==> src/rtl/pipe_reg.sv <==
// pipe_reg: DEPTH-stage valid/ready pipeline register with stall (en), flush
// and bubble squeezing. Each stage holds a valid bit and a payload; the last
// stage drives out_valid/out_data straight from its flops.
// Optional build macro PIPE_REG_PERF_EN adds the stall_cnt/flush_cnt
// performance counters and their output ports.
module pipe_reg #(
   parameter int WIDTH = 64,
   parameter int DEPTH = 1
) (
   input  logic             clk,
   input  logic             reset,
   input  logic             en,
   input  logic             flush,
   input  logic             in_valid,
   input  logic [WIDTH-1:0] in_data,
   output logic             in_ready,
   output logic             out_valid,
   output logic [WIDTH-1:0] out_data,
   input  logic             out_ready
`ifdef PIPE_REG_PERF_EN
   ,
   output logic [31:0]      stall_cnt,
   output logic [31:0]      flush_cnt
`endif
);

   logic [DEPTH-1:0] v_q;
   logic [DEPTH-1:0] v_d;
   logic [DEPTH-1:0] mv_s;
   logic [WIDTH-1:0] d_q [DEPTH];
   logic [WIDTH-1:0] d_d [DEPTH];

   // Move enables: a stage may advance when the pipe is enabled and some
   // stage at or after it is empty, or the output is being consumed. This is
   // the unrolled form of mv[k] = en & (!v[k] | mv[k+1]).
   always_comb begin : move_calc
      logic hole;
      hole = out_ready;
      mv_s = '0;
      for (int k = DEPTH - 1; k >= 0; k--) begin
         hole    = hole | ~v_q[k];
         mv_s[k] = en & hole;
      end
   end

   // Next-state for valid bits and payloads; flush drops valids, payloads hold.
   always_comb begin
      v_d = v_q;
      for (int k = 0; k < DEPTH; k++) begin
         d_d[k] = d_q[k];
      end
      if (flush) begin
         v_d = '0;
      end else begin
         if (mv_s[0]) begin
            v_d[0] = in_valid;
            if (in_valid) begin
               d_d[0] = in_data;
            end else begin
               d_d[0] = d_q[0];
            end
         end else begin
            v_d[0] = v_q[0];
         end
         for (int k = 1; k < DEPTH; k++) begin
            if (mv_s[k]) begin
               v_d[k] = v_q[k-1];
               if (v_q[k-1]) begin
                  d_d[k] = d_q[k-1];
               end else begin
                  d_d[k] = d_q[k];
               end
            end else begin
               v_d[k] = v_q[k];
            end
         end
      end
   end

   // Stage registers with synchronous reset clearing valids and payloads.
   always_ff @(posedge clk) begin
      if (reset) begin
         v_q <= '0;
         for (int k = 0; k < DEPTH; k++) begin
            d_q[k] <= '0;
         end
      end else begin
         v_q <= v_d;
         for (int k = 0; k < DEPTH; k++) begin
            d_q[k] <= d_d[k];
         end
      end
   end

   assign in_ready  = mv_s[0];
   assign out_valid = v_q[DEPTH-1];
   assign out_data  = d_q[DEPTH-1];

`ifdef PIPE_REG_PERF_EN
   logic [31:0] stall_cnt_q;
   logic [31:0] stall_cnt_d;
   logic [31:0] flush_cnt_q;
   logic [31:0] flush_cnt_d;

   // Counter increments: stalled output or disabled pipe, and flush cycles.
   always_comb begin
      if ((v_q[DEPTH-1] & ~out_ready) | ~en) begin
         stall_cnt_d = stall_cnt_q + 32'd1;
      end else begin
         stall_cnt_d = stall_cnt_q;
      end
      if (flush) begin
         flush_cnt_d = flush_cnt_q + 32'd1;
      end else begin
         flush_cnt_d = flush_cnt_q;
      end
   end

   // Counter registers, cleared by reset, wrapping naturally at 2^32.
   always_ff @(posedge clk) begin
      if (reset) begin
         stall_cnt_q <= 32'd0;
         flush_cnt_q <= 32'd0;
      end else begin
         stall_cnt_q <= stall_cnt_d;
         flush_cnt_q <= flush_cnt_d;
      end
   end

   assign stall_cnt = stall_cnt_q;
   assign flush_cnt = flush_cnt_q;
`endif

endmodule

==> config.mk <==
export PLATFORM = asap7
export DESIGN_NAME = pipe_reg
export DESIGN_NICKNAME = d
export VERILOG_FILES = /design/src/rtl/pipe_reg.sv
export SDC_FILE = /design/constraint.sdc
export NUM_CORES = 1
export LEC_CHECK = 0
export ABC_AREA = 1
export BUFFER_PORTS_ARGS = -buffer_cell BUFx2_ASAP7_75t_R
export CAP_MARGIN = 20
export CORE_MARGIN = 1.2
export CORE_UTILIZATION = 43
export CORNER = TC
export CTS_CLUSTER_DIAMETER = 5
export DETAILED_ROUTE_END_ITERATION = 10
export GPL_TIMING_DRIVEN = 0
export PLACE_DENSITY_LB_ADDON = 0.1
export REMOVE_ABC_BUFFERS = 1
export SKIP_CTS_REPAIR_TIMING = 1
export SYNTH_ARGS = -nofsm -noshare
export SYNTH_HDL_FRONTEND = slang
export SYNTH_SLANG_ARGS = --single-unit
==> constraint.sdc <==
# times in ps, capacitances in fF
create_clock -name clk -period 220 [get_ports clk]
set_clock_uncertainty 10 [all_clocks]
set_input_delay 11 -clock clk [delete_from_list [all_inputs] [get_ports clk]]
set_output_delay 11 -clock clk [all_outputs]
set_load 2 [all_outputs]
Yosys cells after proc, flatten, opt, wreduce, memory -nomap -nowiden
Memories as Yosys holds them, arrays and structs flattened.
Index checks and enable logic that the tools add are counted.
{"block": "word_totals", "register_bits": 1, "latch_bits": 0, "mem_bits_rw": 64, "mem_bits_ro": 0, "inputBits": 70, "output_inout_bits": 66, "word_cells": 15, "memories": 1}
{"block": "classes", "n_addsub": 0, "multipliers": 0, "n_div": 0, "order_cmp": 0, "n_eq_ne": 0, "shifts": 0, "muxes": 8, "bitwise_logic": 3, "n_reduce_logical": 2}
{"memory": "d_q", "words": 1, "word_bits": 64, "read_ports": 1, "rd_clocked_by_memory_dff": 0, "write_ports": 1, "line_no": "30", "text": "logic [WIDTH-1:0] d_q [DEPTH];"}
{"operator": "two-way mux 64 bit", "count": 4}
{"operator": "OR reduction 64 bit", "count": 1}
{"operator": "two-way mux 1 bit", "count": 4}
{"operator": "OR reduction 2 bit", "count": 1}
{"operator": "AND 1 bit", "count": 1}
{"operator": "inverter 1 bit", "count": 1}
{"operator": "bitwise OR 1 bit", "count": 1}

Longest topological paths before layout
Gate-level depths: netlist of run 1.
{"block": "logic_depth", "word_depth": 6, "ltp_mapped": 6, "mapped_depth_nobuf": 5}

Worst setup path before layout of run 1
OpenSTA, ideal clock, no wires.
{"block": "synth_path", "path_kind": "reg2reg", "start": "reg v_q (netlist: out_valid)", "end": "mem d_q[0][17]", "setup_time_ps": 21.5, "arrival_time_ps": 183.6, "required_time_ps": 188.5, "slack_ps": 4.9, "stages_incl_launch_ff": 6, "path_buffers": 2, "synth_period_minus_slack_ps": 215.1, "cell_sequence": "DFFHQNx1 -> OAI21x1 -> BUFx3 -> BUFx3 -> OAI21x1 -> AOI21x1"}
{"block": "synth_between", "elab_chain_cells": 6}
{"element": "start, declared", "line_no": "27", "text": "logic [DEPTH-1:0] v_q;"}
{"element": "start signal, assigned", "line_no": "88", "text": "v_q <= v_d;"}
{"element": "inverter 1 bit", "line_no": "41", "text": "hole = hole | ~v_q[k];"}
{"element": "bitwise OR 1 bit", "line_no": "41"}
{"element": "AND 1 bit", "line_no": "42", "text": "mv_s[k] = en & hole;"}
{"element": "two-way mux 64 bit (2 in a row)"}
{"element": "two-way mux 64 bit (no line)"}
{"element": "end, declared", "line_no": "30"}
Every way passes these cells.

Final worst setup path of run 1
{"block": "layout_path", "start": "reg v_q (netlist: out_valid)", "end": "mem d_q[0][5]"}
The elaborated chain is that of the path after synthesis.

==> qor.csv, run 1 <==
metric;value;unit
status;complete, but fails checks;
violations;negative hold slack, negative setup slack;
placed_area;59.0;µm²
yosys_warnings;1;
die_h;12.7;µm
nFillCells;597;
overflow;0;
setup_ws;-20.3;ps
synth-seq-area-share;0.418;
placedCellCount;558;
rsz0062_at_grt;true;
route.detailed.drc;0;
max-cap-violations;0;
htree_levels;3;
ys_seq_elements;65;
gp_congestion;0.520;
start_util;0.445;
clock_tree.root_cell;BUFx2;
period_needed;240;ps
max_slew_margin;0.724;
drtAntennaViolNets;0;
drv_slew;0;
worstRegToRegCells;8;
power_density;11100;nW/µm²
critPathMostFrequentCell;BUFx12f;
row_count;37;
cts_buffers;9;
grt.total_usage;0.0763;
ctsLongestPathBuffers;2;
finalHoldViolCount;65;
leakage;70.9;nW
drt_iter0_markers;34;
worst_pin_slew;88.5;ps
io_buffers;135;
cp_cell_sequence;OAI21x1 -> BUFx6f -> BUFx12f -> NOR2x2 -> BUFx12f -> BUFx12f -> NAND2x1 -> AOI21x1;
cp_slowest_stage_delay;62;ps
cts_tree;done;
grt_max_degree;32;
instances_no_fill;710;
dpl.hpwl;774;µm
setup_viol;65;
final_util;0.712;
layout.nets;701;
netlist_instances;358;
hp-class;input pin to flip-flop;
reg2reg_from;out_valid;
clock.fmax;4160;MHz
critPathMaxFanout;11;
diodes;0;
dieArea;160;µm²
crit_type;flip-flop to flip-flop;
yosysUniqueCellTypes;10;
layout-drive-gt1-share;0.503;
cp.arrival;276;ps
power.total;807;µW
vias;4020;
grt_pass1_wl;1600;µm
first_global_vias;3497;
finalCritPeriodShare;1.09;
cp-startpoint;out_valid;
fp.coreArea;102;µm²
syn_avg_cell_area;0.127;µm²
min_path_cells;3;
die_x;12.7;µm
pre_cts_ws;-141;ps
crit_path_start_kind;flip-flop;
clock-sinks;65;
wire_per_inst;1.60;µm
firstDrtPassIters;4;
irDropWorstVdd;5.11;mV
cp.required;256;ps
ios;136;
final_cell_area;72.6;µm²
routed_via_density;5.66;
area_growth;60.2;%
syn_area;45.3;µm²
end_kind;flip-flop;
whs;-39.6;ps
clk_pin_slew_worst_paths;34;ps
clock_latency;62;ps
min_from;in_data[46];
slowest_stage;DFFHQNx1;
drt-total-wl;1130;µm
==> power by group <==
| group | switching [mW] | internal (mW) | leakage [nW] |
|---|---|---|---|
| registers | 0.00312 | 0.363 | 14.4 |
| clock network | 0.121 | 0.130 | 2.05 |
| logic | 0.0943 | 0.0960 | 54.5 |
| total | 0.219 | 0.588 | 70.9 |
==> placed cells by master, fill, tap and decap left out, drive strengths merged <==
master / n
INV: 68
OAI21: 65
NOR2: 2
OA211: 1
NAND2: 66
DFFHQN: 65
AOI21: 64
BUF: 305
==> cell type report <==
| class | count | area (µm²) | area share |
|---|---|---|---|
| timing repair buffer | 289 | 25.0 | 0.344 |
| multi-input combinational | 198 | 21.9 | 0.301 |
| sequential | 65 | 19.0 | 0.261 |
| inverter | 68 | 3.00 | 0.0413 |
| tap | 74 | 2.16 | 0.0297 |
| clock buffer | 16 | 1.69 | 0.0233 |
==> cells in the mapped netlist <==
| cell type | number | area (µm²) |
|---|---|---|
| BUFx3 | 18 | 1.57 |
| BUFx2 | 9 | 0.656 |
| AOI21x1 | 64 | 7.46 |
| NOR2x1 | 1 | 0.0875 |
| DFFHQNx1 | 65 | 19.0 |
| OA211x2 | 1 | 0.117 |
| INVx1 | 68 | 2.97 |
| NOR2x2 | 1 | 0.146 |
| NAND2x1 | 66 | 5.77 |
| OAI21x1 | 65 | 7.58 |
==> state kept, by name, indices dropped and copies added (netlist names) <==
register and count:
d_q 64, out_valid 1
==> metrics by stage <==
stage	setup TNS, ps	hold WS (ps)
3_5_place_dp	-7676	28.6
3_3_place_gp	-44214	28.4
2_1_floorplan	-32487	-4.29
6_report	-1043	-39.6
4_1_cts	-8059	-45.8
5_1_grt	-1683	-43.2
==> cells by family (layout without fill, tap and decap cells) <==
group           Yosys count  after routing  share of synthesized area
compound gates          130            130                      0.335
buf+inv                  95            373                      0.115
simple gates             68             68                      0.133
flops                    65             65                      0.418
==> worst paths after layout <==
path | to | slack, ps
hold / removal | d_q[0][46] | -40
hold reg to reg | d_q[0][32] | 52
setup / recovery | d_q[0][5] | -20
setup reg to reg | d_q[0][5] | -20
==> critical path, delay by kind of cell (launching register included) <==
| kind | cells | cell delay, ps |
|---|---|---|
| compound gates | 2 | 29 |
| buf+inv | 4 | 90 |
| simple gates | 2 | 26 |
| flops | 1 | 62 |
==> per-layer routing <==
metal  GRT usage  routed length, µm  up-vias
M7             0                  0        -
M6             0                  0        0
M5        0.0413                 71        0
M4        0.0425                107       74
M3         0.133                517      227
M2         0.162                437     2060
M1             -                  -     1659
Power figures use the tool's default switching activity.
==> run 2, diff against run 1 <==
Settings changed: CORE_MARGIN 1.2 to 1, CORE_UTILIZATION 43 to 35.
==> run 2 against run 1 <==
Net effect:
- the flow still finishes with violations (negative hold slack, negative setup slack)
- non-clock buffer count up 24
- critical path depth is the same
- sequential cell count unchanged
- first-iteration DRC count rose by 18%
- sequential share of layout area fell by 1.8 points
- global-route usage shrank 0.70 points
- clock power shrank 12%
- utilization shrank 9.2 points
- worst setup slack worse by 14 ps
- maximum frequency decreased by 5.7%
- critical path type unchanged
- highest routed layer unchanged
==> qor.csv, run 2 (synthesis gave the netlist of run 1 again) <==
metric;value;unit;change
largest_reg_flops;64;;unchanged
hp-class;input pin to flip-flop;;unchanged
drt-total-wl;1150;µm;was 1130 µm
start_util;0.361;;was 0.445
clock_tree.root_cell;BUFx4;;was BUFx2
max_slew_margin;0.667;;was 0.724
final_cell_mix;260 x BUFx2, 67 x INVx1, 65 x OAI21x1, 65 x DFFHQNx1, 64 x AOI21x1;;was 265 x BUFx2, 67 x INVx1, 65 x OAI21x1, 65 x DFFHQNx1, 64 x AOI21x1
grt_pass1_wl;1550;µm;was 1600 µm
switchingPower;226;µW;was 219 µW
fp.coreArea;126;µm²;was 102 µm²
diodes;0;;unchanged
setup_viol;65;;unchanged
clock_latency;61;ps;was 62 ps
row_count;41;;was 37
drtAntennaViolNets;0;;unchanged
overflow;0;;unchanged
clk_pin_slew_worst_paths;20;ps;was 34 ps
cp_slowest_stage_delay;59;ps;was 62 ps
clock.fmax;3930;MHz;was 4160 MHz
clock-sinks;65;;unchanged
end_kind;flip-flop;;unchanged
worstRegToRegCells;8;;unchanged
die_h;13.4;µm;was 12.7 µm
critPathMaxFanout;7;;was 11
nFillCells;656;;was 597
rsz0062_at_grt;true;;unchanged
cp.arrival;293;ps;was 276 ps
setup_tns;-1848;ps;was -1043 ps
route.detailed.drc;0;;unchanged
endpoint;d_q[0][35];;was d_q[0][5]
finalHoldViolCount;64;;was 65
layout.nets;725;;was 701
p_seq_frac;0.458;;was 0.453
htree_levels;3;;unchanged
power_density;10300;nW/µm²;was 11100 nW/µm²
cp-startpoint;out_valid;;unchanged
io_buffers;135;;unchanged
slowest_stage;DFFHQNx1;;unchanged
violations;negative hold slack, negative setup slack;;unchanged
cp_cell_sequence;OAI21x1 -> BUFx10 -> BUFx12f -> NOR2x2 -> BUFx6f -> BUFx16f -> NAND2x1 -> AOI21x1;;was OAI21x1 -> BUFx6f -> BUFx12f -> NOR2x2 -> BUFx12f -> BUFx12f -> NAND2x1 -> AOI21x1
crit_type;flip-flop to flip-flop;;unchanged
dieArea;179;µm²;was 160 µm²
status;complete, but fails checks;;unchanged
grt.total_usage;0.0693;;was 0.0763
irDropWorstVdd;3.80;mV;was 5.11 mV
reg2reg_from;out_valid;;unchanged
vias;4097;;was 4020
die_x;13.4;µm;was 12.7 µm
crit_path_start_kind;flip-flop;;unchanged
use_m2;0.147;;was 0.162
ios;136;;unchanged
placed_area;58.9;µm²;was 59.0 µm²
layout-drive-gt1-share;0.579;;was 0.503
worst_pin_slew;106;ps;was 88.5 ps
wire_per_inst;1.56;µm;was 1.60 µm
use_m3;0.117;;was 0.133
grt_max_degree;25;;was 32
finalCritPeriodShare;1.16;;was 1.09
netSwitchingFraction;0.281;;was 0.271
use_m4;0.0432;;was 0.0425
r2r-end;d_q[0][35];;was d_q[0][5]
dpl.hpwl;779;µm;was 774 µm
drt_iter0_markers;40;;was 34
drv_slew;0;;unchanged
p_comb_frac;0.266;;was 0.236
routed_via_density;5.54;;was 5.66
largest-register;d_q;;unchanged
power_frac_clock;0.276;;was 0.311
area_growth;71.8;%;was 60.2%
final_common_cell;BUFx2;;unchanged
first_global_vias;3323;;was 3497
firstDrtPassIters;4;;unchanged
pre_cts_ws;-130;ps;was -141 ps
ctsLongestPathBuffers;2;;unchanged
period_needed;255;ps;was 240 ps
r2r_slack;-35;ps;was -20 ps
final_util;0.620;;was 0.712
max-cap-violations;0;;unchanged
cp.required;258;ps;was 256 ps
gp_congestion;0.535;;was 0.520
intPower;577;µW;was 588 µW
final_cell_area;77.9;µm²;was 72.6 µm²
cts_tree;done;;unchanged
setup_ws;-34.7;ps;was -20.3 ps
cts_buffers;9;;unchanged
busiest_layer;M2;;unchanged
leakage;79.2;nW;was 70.9 nW
whs;-37.4;ps;was -39.6 ps
## run 2: changes by cell type in the layout (fill, tap and decap cells not counted), moves of 2 or more
| cell | delta |
|---|---|
| BUFx16f | +2 |
| BUFx2 | -5 |
| BUFx3 | +10 |
| BUFx4 | +9 |
| BUFx6f | +5 |
| NAND2x1 | -39 |
| NAND2x2 | +39 |
## run 2: per-layer routing
layer	routed length, µm	vias to the layer above
M5	68	0
M6	0	0
M1	-	1705
M2	416	2100
M3	543	220
M4	123	72
M7	0	-
## run 2: layout make-up
cell class / instances / area [µm²] / share of cell area
multi-input cells: 198 / 24.1 / 0.310
clock buffers: 14 / 1.37 / 0.0176
flip-flops and latches: 65 / 19.0 / 0.243
repair buffers: 313 / 28.0 / 0.360
well taps: 82 / 2.39 / 0.0307
inverters: 68 / 3.00 / 0.0386
## run 2: metrics by stage
stage                     hold slack [ps]  power [mW]  std cells
after detailed placement             28.8       0.518        564
after CTS                           -40.8       0.731        578
after global placement               28.4       0.503        548
after floorplan                     -4.29       0.446        331
final                               -37.4       0.803        740
after global routing                -41.5       0.830        740
## run 2: power groups by stage
stage          Combinational, mW  Clock (mW)  Sequential [mW]
2_1_floorplan             0.0645           0            0.381
3_3_place_gp               0.121           0            0.382
3_5_place_dp               0.136           0            0.382
4_1_cts                    0.137       0.226            0.367
5_1_grt                    0.223       0.240            0.367
6_report                   0.214       0.222            0.367
## run 2: critical path, delay by kind of cell, from the launching register on
| kind | cells | cell delay [ps] |
|---|---|---|
| buf+inv | 4 | 98 |
| flops | 1 | 59 |
| compound gates | 2 | 28 |
| simple gates | 2 | 38 |
## run 2: worst min path at each step
stage,cells after the start,startpoint,to,slack [ps]
finish,3,in_data[45],d_q[0][45],-37
global route,3,in_data[45],d_q[0][45],-41
CTS,3,in_data[8],d_q[0][8],-41
detailed placement,3,in_data[39],d_q[0][39],29
global placement,3,in_data[17],d_q[0][17],28
floorplan,1,reset,d_q[0][0],-4
==> run 3, diff against run 2 <==
--- a/config.mk
+++ b/config.mk
@@ -15,5 +15,5 @@
 export DETAILED_ROUTE_END_ITERATION = 10
 export GPL_TIMING_DRIVEN = 0
-export PLACE_DENSITY_LB_ADDON = 0.1
+export PLACE_DENSITY = 0.69
 export REMOVE_ABC_BUFFERS = 1
 export SKIP_CTS_REPAIR_TIMING = 1
==> constraint.sdc (replaced) <==
# times in ps, capacitances in fF
create_clock -name clk -period 220 [get_ports clk]
set_clock_uncertainty 10 [all_clocks]
set_input_delay 44 -clock clk [delete_from_list [all_inputs] [get_ports clk]]
set_output_delay 44 -clock clk [all_outputs]
set_load 2 [all_outputs]
==> run 3 against run 2 <==
Net effect:
- the flow finishes with violations (negative setup slack)
- first-iteration DRC count grew 40%
- clock power is essentially flat
- non-clock buffer count shrank 58
- via count shrank 4.2%
- worst setup slack lost 35 ps
- utilization shrank 5.1 points
- total power shrank 3.2%
- global-route usage shrank 0.060 points
- sequential power is essentially flat
- critical path type is now flip-flop to primary output
- largest cell class unchanged
==> qor.csv, run 3 (synthesis gave the netlist of run 1 again) <==
metric;value;unit;change
status;complete, but fails checks;;unchanged
violations;negative setup slack;;was negative hold slack, negative setup slack
final_common_cell;BUFx2;;unchanged
whs;6.58;ps;was -37.4 ps
fp.coreArea;126;µm²;unchanged
clock_latency;61;ps;about the same
gp_congestion;0.527;;was 0.535
largest_reg_flops;64;;unchanged
final_util;0.570;;was 0.620
end_kind;primary output;;was flip-flop
vias;3925;;was 4097
firstDrtPassIters;3;;was 4
first_global_vias;3414;;was 3323
diodes;0;;unchanged
routed_via_density;5.75;;was 5.54
die_x;13.4;µm;unchanged
io_buffers;135;;unchanged
hp-class;input pin to flip-flop;;unchanged
cp_slowest_stage_delay;63;ps;was 59 ps
power.total;777;µW;was 803 µW
max-cap-violations;0;;unchanged
dieArea;179;µm²;unchanged
finalCritPeriodShare;1.32;;was 1.16
cp.required;166;ps;was 258 ps
grt_pass1_wl;1550;µm;about the same
ctsLongestPathBuffers;2;;unchanged
slowest_stage;DFFHQNx1;;unchanged
path_delay_family;buffers and inverters;;unchanged
placedCellCount;564;;unchanged
largest-register;d_q;;unchanged
wire_per_inst;1.64;µm;was 1.56 µm
period_needed;290;ps;was 255 ps
layout-drive-gt1-share;0.471;;was 0.579
crit_type;flip-flop to primary output;;was flip-flop to flip-flop
cts_tree;done;;unchanged
finalHoldViolCount;0;;was 64
critPathMaxFanout;6;;was 7
leakage;71.8;nW;was 79.2 nW
irDropWorstVdd;3.88;mV;was 3.80 mV
drt_iter0_markers;56;;was 40
grt.total_usage;0.0687;;was 0.0693
final_cell_mix;198 x BUFx2, 65 x OAI21x1, 65 x DFFHQNx1;;was 260 x BUFx2, 67 x INVx1, 65 x OAI21x1, 65 x DFFHQNx1, 64 x AOI21x1
setup_viol;66;;was 65
clock-sinks;65;;unchanged
worst_pin_slew;75.1;ps;was 106 ps
grt_max_degree;32;;was 25
area_growth;57.8;%;was 71.8%
row_count;41;;unchanged
rsz0062_at_grt;true;;unchanged
start_util;0.361;;unchanged
drv_slew;0;;unchanged
die_h;13.4;µm;unchanged
dpl.hpwl;767;µm;was 779 µm
clock.fmax;3450;MHz;was 3930 MHz
critical_path_buf_inv_count;4;;unchanged
clk_pin_slew_worst_paths;20;ps;about the same
max_slew_margin;0.765;;was 0.667
cts_buffers;9;;unchanged
cp.arrival;236;ps;was 293 ps
drt-total-wl;1120;µm;was 1150 µm
setup_ws;-70.0;ps;was -34.7 ps
power_density;10900;nW/µm²;was 10300 nW/µm²
layout.nets;669;;was 725
drtAntennaViolNets;0;;unchanged
route.detailed.drc;0;;unchanged
htree_levels;3;;unchanged
crit_path_start_kind;flip-flop;;unchanged
instances_no_fill;683;;was 740
overflow;0;;unchanged
clock_tree.root_cell;BUFx4;;unchanged
cp_cell_sequence;OAI21x1 -> BUFx10 -> BUFx12f -> INVx4 -> BUFx6f;;was OAI21x1 -> BUFx10 -> BUFx12f -> NOR2x2 -> BUFx6f -> BUFx16f -> NAND2x1 -> AOI21x1
ios;136;;unchanged
==> run 3: where the power goes <==
group | switching [mW] | leakage [nW] | total [mW] | internal (mW)
Combinational | 0.0932 | 55.9 | 0.190 | 0.0966
Sequential | 0.00330 | 14.4 | 0.368 | 0.364
Clock | 0.117 | 1.55 | 0.219 | 0.103
==> run 3: layer usage <==
metal  track usage  vias up  routed length [µm]
M2           0.138     2017                 412
M5          0.0417        2                  69
M4          0.0419       81                 120
M6               0        0                   0
M3           0.121      231                 520
M1               -     1594                   -
M7               0        -                   0
==> run 3: layout make-up <==
type | instances | area, µm²
well taps | 82 | 2.39
multi-input cells | 200 | 21.9
repair buffers | 255 | 23.9
fillers | 620 | 54.0
clock buffers | 13 | 1.34
flip-flops and latches | 65 | 19.0
inverters | 68 | 3.06
==> run 3: metrics by stage <==
step | TNS, ps | worst slack (ps) | area (µm²)
CTS | -9447 | -162 | 60.4
floorplan | -34632 | -534 | 43.1
global placement | -46008 | -715 | 55.3
global route | -3911 | -79.7 | 71.5
detailed placement | -11001 | -187 | 59.1
finish | -3525 | -70.0 | 71.5
==> run 3: tightest hold or removal path, cell delays in order <==
cell,delay (ps)
BUFx2,14
BUFx3,24
AOI21x1,11
==> run 3: final timing paths <==
kind / from / endpoint / slack, ps / depth (start not counted)
max: out_valid / in_ready / -70 / 5
min reg2reg: d_q[0][63] / d_q[0][63] / 53 / 3
min: reset / d_q[0][31] / 7 / 3
max reg2reg: out_valid / d_q[0][28] / -67 / 9
